<file path="config.mk">
export PLATFORM = ihp-sg13g2
export DESIGN_NAME = wb_stage_hs
export DESIGN_NICKNAME = d
export VERILOG_FILES = /design/src/rtl/wb_pkg.sv /design/src/rtl/wb_class_decode.sv /design/src/rtl/wb_stage_hs.sv
export SDC_FILE = /design/constraint.sdc
export NUM_CORES = 1
export LEC_CHECK = 0
export CAP_MARGIN = 20
export CORE_MARGIN = 20
export CORE_UTILIZATION = 46
export DETAILED_ROUTE_END_ITERATION = 7
export DONT_BUFFER_PORTS = 1
export PLACE_DENSITY_LB_ADDON = 0.05
export SLEW_MARGIN = 30
export SYNTH_ARGS = -nofsm -noshare
export SYNTH_HDL_FRONTEND = slang
export SYNTH_SLANG_ARGS = --single-unit
</file>
<file path="constraint.sdc">
create_clock -name clk -period 1.1 [get_ports clk]
set_input_delay 0.11 -clock clk [delete_from_list [all_inputs] [get_ports clk]]
set_output_delay 0.11 -clock clk [all_outputs]
set_load 0.01 [all_outputs]
</file>
<file path="src/rtl/wb_pkg.sv">
// Shared definitions for the vasm writeback stage: opcode values, the
// writeback FSM state type and the instruction class type.
package wb_pkg;

    // Register-write class opcodes
    localparam logic [4:0] OP_ADD   = 5'd2;
    localparam logic [4:0] OP_SUB   = 5'd3;
    localparam logic [4:0] OP_AND   = 5'd5;
    localparam logic [4:0] OP_OR    = 5'd6;
    localparam logic [4:0] OP_XOR   = 5'd7;
    localparam logic [4:0] OP_NOT   = 5'd8;
    localparam logic [4:0] OP_NEG   = 5'd9;
    localparam logic [4:0] OP_SHL   = 5'd10;
    localparam logic [4:0] OP_SHR   = 5'd11;
    localparam logic [4:0] OP_MOV   = 5'd14;
    localparam logic [4:0] OP_LDUMP = 5'd16;
    localparam logic [4:0] OP_SDUMP = 5'd17;

    // Load and halt opcodes
    localparam logic [4:0] OP_LD    = 5'd13;
    localparam logic [4:0] OP_HLT   = 5'd15;

    typedef enum logic [1:0] {
        IDLE    = 2'd0,
        WAIT_LD = 2'd1,
        HALTED  = 2'd2
    } wb_state_t;

    typedef enum logic [1:0] {
        C_NOP = 2'd0,
        C_WR  = 2'd1,
        C_LD  = 2'd2,
        C_HLT = 2'd3
    } wb_class_t;

endpackage

</file>
<file path="src/rtl/wb_class_decode.sv">
// Combinational opcode classifier: maps a 5-bit opcode to its writeback class.
module wb_class_decode
    import wb_pkg::*;
(
    input  logic [4:0] opcode,
    output wb_class_t  op_class
);

    // Any opcode not listed below retires as a no-op
    always_comb begin
        op_class = C_NOP;
        case (opcode)
            OP_ADD, OP_SUB, OP_AND, OP_OR, OP_XOR, OP_NOT, OP_NEG,
            OP_SHL, OP_SHR, OP_MOV, OP_LDUMP, OP_SDUMP: op_class = C_WR;
            OP_LD:                                      op_class = C_LD;
            OP_HLT:                                     op_class = C_HLT;
            default:                                    op_class = C_NOP;
        endcase
    end

endmodule

</file>
<file path="src/rtl/wb_stage_hs.sv">
// Registered writeback stage between EX and the register file / PC-load path.
// Retires one instruction per accept as a register write pulse, a PC-load
// pulse, a halt, or nothing. Loads wait for memory data under a timeout.
//
// Handshake: an instruction transfers on a rising edge where ex_valid and
// ex_ready are both high. ex_ready depends only on the FSM state (high in
// IDLE), never on ex_valid, so EX may hold ex_valid/ex_ir/ex_z stable until
// the transfer without creating a combinational loop.
module wb_stage_hs
    import wb_pkg::*;
#(
    parameter int DW         = 16,
    parameter int RAW        = 5,
    parameter int IRW        = 32,
    parameter int LD_TIMEOUT = 255,
    parameter int RCW        = 16
) (
    input  logic            clk,
    input  logic            clr,
    input  logic            ex_valid,
    output logic            ex_ready,
    input  logic [IRW-1:0]  ex_ir,
    input  logic [DW-1:0]   ex_z,
    input  logic            mem_rvalid,
    input  logic [DW-1:0]   mem_rdata,
    output logic            reg_write,
    output logic [RAW-1:0]  addr,
    output logic [DW-1:0]   z5,
    output logic            load_pc,
    output logic            hlt,
    output logic            ld_err,
    output logic [RCW-1:0]  retired,
    output logic [1:0]      dbg_state
);

    localparam int TCW = (LD_TIMEOUT < 1) ? 1 : $clog2(LD_TIMEOUT + 1);
    localparam logic [TCW-1:0] T_LAST = TCW'(LD_TIMEOUT - 1);

    wb_state_t       state_q, state_d;
    logic [TCW-1:0]  cnt_q, cnt_d;
    logic [RAW-1:0]  dest_q, dest_d;
    logic            reg_write_q, reg_write_d;
    logic            load_pc_q, load_pc_d;
    logic            hlt_q, hlt_d;
    logic            ld_err_q, ld_err_d;
    logic [RAW-1:0]  addr_q, addr_d;
    logic [DW-1:0]   z5_q, z5_d;
    logic [RCW-1:0]  retired_q, retired_d;

    logic [4:0]      opcode;
    logic [RAW-1:0]  ir_dest;
    wb_class_t       ex_class;
    logic            accept;
    logic            ld_fire;
    logic [RAW-1:0]  ld_dest;
    logic            unused_ir;

    assign opcode    = ex_ir[IRW-1:IRW-5];
    assign ir_dest   = ex_ir[26:27-RAW];
    assign unused_ir = ^ex_ir[26-RAW:0];

    wb_class_decode u_decode (
        .opcode   (opcode),
        .op_class (ex_class)
    );

    assign ex_ready  = (state_q == IDLE);
    assign accept    = ex_valid & ex_ready;

    assign reg_write = reg_write_q;
    assign load_pc   = load_pc_q;
    assign hlt       = hlt_q;
    assign ld_err    = ld_err_q;
    assign addr      = addr_q;
    assign z5        = z5_q;
    assign retired   = retired_q;
    assign dbg_state = state_q;

    // Next-state, timeout counter and retirement outputs
    always_comb begin
        state_d     = state_q;
        cnt_d       = cnt_q;
        dest_d      = dest_q;
        reg_write_d = 1'b0;
        load_pc_d   = 1'b0;
        hlt_d       = hlt_q;
        ld_err_d    = ld_err_q;
        addr_d      = addr_q;
        z5_d        = z5_q;
        retired_d   = retired_q;
        ld_fire     = 1'b0;
        ld_dest     = '0;

        case (state_q)
            IDLE: begin
                if (accept) begin
                    case (ex_class)
                        C_WR: begin
                            reg_write_d = 1'b1;
                            addr_d      = ir_dest;
                            z5_d        = ex_z;
                            retired_d   = retired_q + RCW'(1);
                        end
                        C_LD: begin
                            dest_d = ir_dest;
                            if (mem_rvalid) begin
                                ld_fire = 1'b1;
                                ld_dest = ir_dest;
                            end else begin
                                state_d = WAIT_LD;
                                cnt_d   = '0;
                            end
                        end
                        C_HLT: begin
                            hlt_d     = 1'b1;
                            retired_d = retired_q + RCW'(1);
                            state_d   = HALTED;
                        end
                        default: begin
                            retired_d = retired_q + RCW'(1);
                        end
                    endcase
                end
            end
            WAIT_LD: begin
                // Data arriving on the final allowed cycle still completes
                if (mem_rvalid) begin
                    ld_fire = 1'b1;
                    ld_dest = dest_q;
                    state_d = IDLE;
                end else if (cnt_q == T_LAST) begin
                    ld_err_d = 1'b1;
                    hlt_d    = 1'b1;
                    state_d  = HALTED;
                end else begin
                    cnt_d = cnt_q + TCW'(1);
                end
            end
            HALTED: begin
                state_d = HALTED;
            end
            default: begin
                state_d = IDLE;
            end
        endcase

        // A load to r0 redirects the PC instead of writing the register file
        if (ld_fire) begin
            z5_d      = mem_rdata;
            addr_d    = ld_dest;
            retired_d = retired_q + RCW'(1);
            if (ld_dest != '0) begin
                reg_write_d = 1'b1;
            end else begin
                load_pc_d = 1'b1;
            end
        end
    end

    // State and output registers, cleared asynchronously by clr
    always_ff @(posedge clk or negedge clr) begin
        if (!clr) begin
            state_q     <= IDLE;
            cnt_q       <= '0;
            dest_q      <= '0;
            reg_write_q <= 1'b0;
            load_pc_q   <= 1'b0;
            hlt_q       <= 1'b0;
            ld_err_q    <= 1'b0;
            addr_q      <= '0;
            z5_q        <= '0;
            retired_q   <= '0;
        end else begin
            state_q     <= state_d;
            cnt_q       <= cnt_d;
            dest_q      <= dest_d;
            reg_write_q <= reg_write_d;
            load_pc_q   <= load_pc_d;
            hlt_q       <= hlt_d;
            ld_err_q    <= ld_err_d;
            addr_q      <= addr_d;
            z5_q        <= z5_d;
            retired_q   <= retired_d;
        end
    end

endmodule
</file>
# == Word level (Yosys, flattened, before mapping) ==
# Memories as Yosys holds them, arrays and structs flattened.
# Cells that the tools add are included.
# op_classes
add_sub_neg,2
eq_ne,17
muxes,45
bitwise_logic,2
n_reduce_logical,13
# ops
operator,n
16-bit two-way mux,8
5-bit two-way mux,8
8-bit two-way mux,5
"16-bit by 1-bit adder with 16-bit output, second input constant",1
8-bit case mux with 2 select lines,1
1-bit two-way mux,14
3-bit AND reduction,4
"2-bit != test, second input constant",5
5-bit case mux with 2 select lines,1
"8-bit by 1-bit adder with 8-bit output, second input constant",1
"8-bit == test, second input constant",1
2-bit two-way mux,4
2-bit nonzero test,4
"2-bit == test, second input constant",3
"2-bit by 1-bit != test with 1-bit output, second input constant",3
"3-bit != test, second input constant",2
2-bit case mux with 3 select lines,1
6-bit AND reduction,1
5-bit AND reduction,1
5-bit nonzero test,1
"2-bit by 1-bit == test with 1-bit output, second input constant",2
1-bit case mux with 2 select lines,2
2-bit case mux with 2 select lines,1
4-bit AND reduction,1
4 further kinds,4
# totals
reg_bits,56
rom_bits,64
input_bits,68
output_inout_bits,44
elab_cells,90
mem_count,1
# memory_table
name,depth,word_bits,rd,rd_clocked_by_memory_dff,write_ports,line_no,text
(no name shown),32,2,1,0,0,wb_class_decode.sv:12,case (opcode)

# == Depth between registers and ports, before layout ==
# An unclocked memory read counts as a cell.
# logic_depth
ltp_word,8
mapped_depth,7
ltp_nobuf,6

# == By module ==
# Synthesis repeated with hierarchy kept, for this count alone.
# unflattened
hier_cells,242
area_unflattened_um2,5047.6
# modules_own_cells
mod,n_inst,cells_each,area_per_inst_um2,seq_area_each_um2
wb_stage_hs,1,233,4967.8,2743.4
wb_class_decode,1,9,79.8,0.0

# == Worst setup path before layout ==
# No wires, ideal clock.
# synth_path
path_type,flip-flop to flip-flop
startpoint,"register state_q[0], in the netlist dbg_state[0]"
endpoint,"register z5_q[0], in the netlist z5[0]"
setup_ps,122
arrival_ps,1042
required_ps,978
slack_ps,-63
stages_incl_launch_ff,8
n_path_buf,1
synth_period_minus_slack_ps,1163
cell_sequence,dfrbpq_1 -> or2_1 -> inv_2 -> nand2_2 -> a221oi_1 -> buf_2 -> mux2_1 -> mux2_1
# synth_between
elab_chain_len,6
word_cells_on_any_way,10
cone_classes,eq/ne (1); mux (3); bitwise (1); reduce/logical (5)
# synth_lines
element,line_no,text
"start, declared",wb_stage_hs.sv:39,"wb_state_t state_q, state_d;"
"start signal, assigned",wb_stage_hs.sv:174,state_q <= state_d;
2-bit zero test (*),wb_stage_hs.sv:67,assign ex_ready = (state_q == IDLE);
via ex_ready,wb_stage_hs.sv:21,"output logic ex_ready,"
1-bit bitwise AND,wb_stage_hs.sv:68,assign accept = ex_valid & ex_ready;
1-bit two-way mux,wb_stage_hs.sv:96,if (accept) begin
1-bit case mux with 2 select lines,wb_stage_hs.sv:94,case (state_q)
2-bit nonzero test (no line),--,
3-bit AND reduction (no line),--,
"end signal, assigned",wb_stage_hs.sv:182,z5_q <= z5_d;
"end, declared",wb_stage_hs.sv:47,"logic [DW-1:0] z5_q, z5_d;"
# The timed path passes the listed nets; every way through them passes the cells marked *.
# A chain may end at the register's enable or synchronous reset.

# == Worst setup path after layout ==
# layout_path
startpoint,"register state_q[0], in the netlist dbg_state[0]"
endpoint,"register z5_q[14], in the netlist z5[14]"
# layout_between
elab_chain_len,6
word_cells_on_any_way,10
cone_classes,eq/ne (1); mux (3); bitwise (1); reduce/logical (5)
# layout_lines
element,line_no
2-bit zero test,"wb_stage_hs.sv:67, wb_stage_hs.sv:94"
1-bit bitwise AND,wb_stage_hs.sv:68
1-bit two-way mux,wb_stage_hs.sv:96
1-bit case mux with 2 select lines,wb_stage_hs.sv:94
2-bit nonzero test (no line),--
3-bit AND reduction (no line),--
# Parallel ways exist; a longest one is shown, timed or not.

==> impl_metrics.py <==
metrics = {
    "power_and_ir_drop": {
        "clockPowerShare_pct": 15.7,
        "p_comb_share_pct": 17.7,
        "seqPwrFrac_pct": 66.6,
        "p_leak_uw": 0.336,
        "p_int_uw": 4090,
        "peakVddDrop_mv": 11.1,
        "swShare_pct": 21.6,
        "power_density_nw_per_um2": 758,
        "finalPower_uw": 5220,
        "netSwitchingPower_uw": 1120,
    },
    "route": {
        "drc_errors": 0,
        "via_per_inst": 6.15,
        "vias": 2731,
        "post_drt_wl_per_cell_um": 28.3,
        "dr.first_iter.drc_count": 129,
        "firstDrtPassIters": 4,
        "drt_wl_total_mm": 12.6,
        "ant_nets": 0,
    },
    "floorplan": {
        "pin_count": 112,
        "num_rows": 28,
        "dieArea_um2": 22700,
        "die-height_um": 151,
        "start_util_pct": 48.3,
        "taps": 0,
        "coreArea_um2": 11600,
        "die_width_um": 151,
    },
    "sta": {
        "fmax_mhz": 903,
        "hold_viol": 0,
        "fin_crit_sh_pct": 101,
        "grt_setup_unrepaired": "true",
        "finalSetupViolations": 4,
        "drv_fanout": 2,
        "finalHoldWorstSlack_ns": 0.0253,
        "worst_pin_slew_ns": 0.578,
        "maxSlewViolCount": 0,
        "relSlewSlack_pct": 76.9,
        "fin_crit_ns": 1.11,
        "finClkSkew_ns": 0.00630,
        "setup_ws_ns": -0.00754,
        "finalSetupTns_ns": -0.0192,
    },
    "final_layout": {
        "drive_gt1_share_pct": 12.8,
        "final_area_um2": 6890,
        "diodes": 0,
        "area_delta_synth_final_pct": 22.5,
        "final_core_util_pct": 59.2,
        "fin_nets": 507,
    },
    "flow_run": {
        "cap_viol_max_count": 0,
    },
    "synth": {
        "syn-num-nets": 400,
        "seq_area_frac_synth_pct": 48.8,
        "yosys_warnings": 1,
        "yosysTopAreaCellShare_pct": 48.8,
        "synth.largest_area_cell": "dfrbpq_1",
        "syn_area_per_cell_um2": 16.9,
        "synth.cell_area_um2": 5620,
        "synth.distinct_cells": 33,
        "ys_ff_latch": 56,
        "synth-main-ff-cell": "dfrbpq_1",
        "synth_mux_area_share_pct": 8.07,
        "synth_compound_area_share_pct": 10.5,
        "synth.top_cells.by_count": "dfrbpq_1 (56), nor2_1 (56), mux2_1 (25)",
        "netlist_instances": 332,
        "synth_top_cells_by_area": "dfrbpq_1 (49%), mux2_1 (8.1%), nor2_1 (7.2%), a221oi_1 (4.9%), xnor2_1 (3.4%)",
        "synth-simple-area-share_pct": 22.2,
        "synth_xor_area_share_pct": 5.17,
        "synth_comb_area_leader": "simple AND/OR/NAND/NOR gates",
    },
    "worst_setup_path": {
        "cp_max_fo": 5,
        "reg2reg_slack_ns": -0.008,
        "cp-start-kind": "flop",
        "arrival_ns": 1.24,
        "required_ns": 1.23,
        "crit_path_end_kind": "flop",
        "crit_type": "reg2reg",
    },
    "clock_network": {
        "clock_latency_ns": 0.24,
        "htree_levels": 3,
        "cts_sinks": 56,
        "clockRootBuffer": "buf_4",
        "cts-buffers-inserted": 9,
        "path_clk_slew_ns": 0.06,
        "clock_path_buffers": 2,
        "cts_tree": "built",
    },
    "global_routing": {
        "grt-ovfl-total": 0,
        "antenna_found_initial": 0,
        "grt_first_pass_wirelength_mm": 18.8,
        "track_usage_pct": 7.49,
        "grt_max_degree": 35,
        "first_global_vias": 2854,
    },
    "placed_design": {
        "place.gp.congestion": 0.544,
        "dp.final_hpwl_mm": 9.03,
        "place_area_um2": 5990,
        "place.port_buffers": 0,
    },
    "run_status": {
        "violations": "fanout limit, setup timing",
        "status": "complete, but fails checks",
    },
    "hold_path": {
        "hold_class": "in2reg",
    },
}
==> flip-flops by register name, summed over array words and instances, names as in the netlist <==
register,cells
addr,5
cnt_q,8
dbg_state,2
dest_q,5
hlt,1
ld_err,1
load_pc,1
reg_write,1
retired,16
z5,16
==> path summary, 6_finish.rpt <==
kind,from,to,depth (start not counted)
setup reg to reg,dbg_state[0],z5[14],7
min in group asynchronous,clr,z5[9],1
setup / recovery,dbg_state[0],z5[14],7
max in group asynchronous,clr,z5[5],3
hold / removal,mem_rvalid,cnt_q[4],3
hold reg to reg,retired[15],retired[15],1
==> worst max-delay path, stage by stage (launching register included) <==
cell and delay (ns):
dfrbpq_2 0.20, or2_1 0.15, inv_2 0.05, nand2_2 0.07, a221oi_1 0.10, buf_2 0.15
mux2_1 0.17, mux2_1 0.11
==> cells by family (layout without fill, tap and decap cells) <==
family	count (synthesis)	in the layout
buf+inv	38	150
simple gates	142	142
mux	25	25
flops	56	56
xor+xnor	20	20
compound gates	51	51
==> area by class of cell <==
cell class	instances	area [µm²]
multi-input combinational	238	2680
fill	622	4750
timing repair buffer	109	1140
sequential	56	2750
inverter	25	138
clock buffer	16	181
==> stage by stage <==
stage | std cells | worst slack [ns]
final | 444 | -0.00754
after global routing | 444 | -0.0834
after CTS | 431 | -0.00790
after detailed placement | 381 | -0.0487
after global placement | 381 | -0.0330
after floorplan | 332 | -0.0170
==> cells in the final DEF, fill, tap and decap left out, drive strengths merged, types with 2 or more instances in the layout <==
| cell | n |
|---|---|
| buf | 98 |
| nor2 | 58 |
| dfrbpq | 56 |
| dlygate4sd3 | 27 |
| mux2 | 25 |
| inv | 25 |
| nand2 | 21 |
| a221oi | 19 |
| xnor2 | 13 |
| nand2b | 13 |
| a21oi | 12 |
| o21ai | 10 |
| a22oi | 9 |
| nand3 | 9 |
| nor4 | 9 |
| xor2 | 7 |
| and3 | 7 |
| nor2b | 5 |
| nor3 | 5 |
| nand4 | 5 |
| and2 | 4 |
| or2 | 2 |
| or4 | 2 |
| nand3b | 2 |
==> routing by layer <==
layer   share of wire [%]  vias to the layer above  global-route usage (%)  wire, µm
Metal1                  -                     1417                       -         -
Metal2                 54                     1283                    18.7      6770
Metal3                 45                       31                    12.0      5600
Metal4                1.7                        0                       0       213
Metal5                  0                        -                       0         0
==> power groups by stage <==
stage / logic (µW) / registers [µW] / clock network [µW]
after floorplan: 506 / 3530 / 0
after global placement: 773 / 3530 / 0
after detailed placement: 789 / 3530 / 0
after CTS: 869 / 3490 / 853
after global routing: 1030 / 3510 / 938
final: 921 / 3480 / 820
==> repair_timing <==
action | CTS | global route
resized for setup | 6 | 21
hold endpoints to repair | 38 | 14
setup buffers | 10 | 8
pin swaps | 5 | 25
setup endpoints to repair | 20 | 41
hold buffers | 24 | 3
Note: power is estimated with default switching activity, not from simulation.
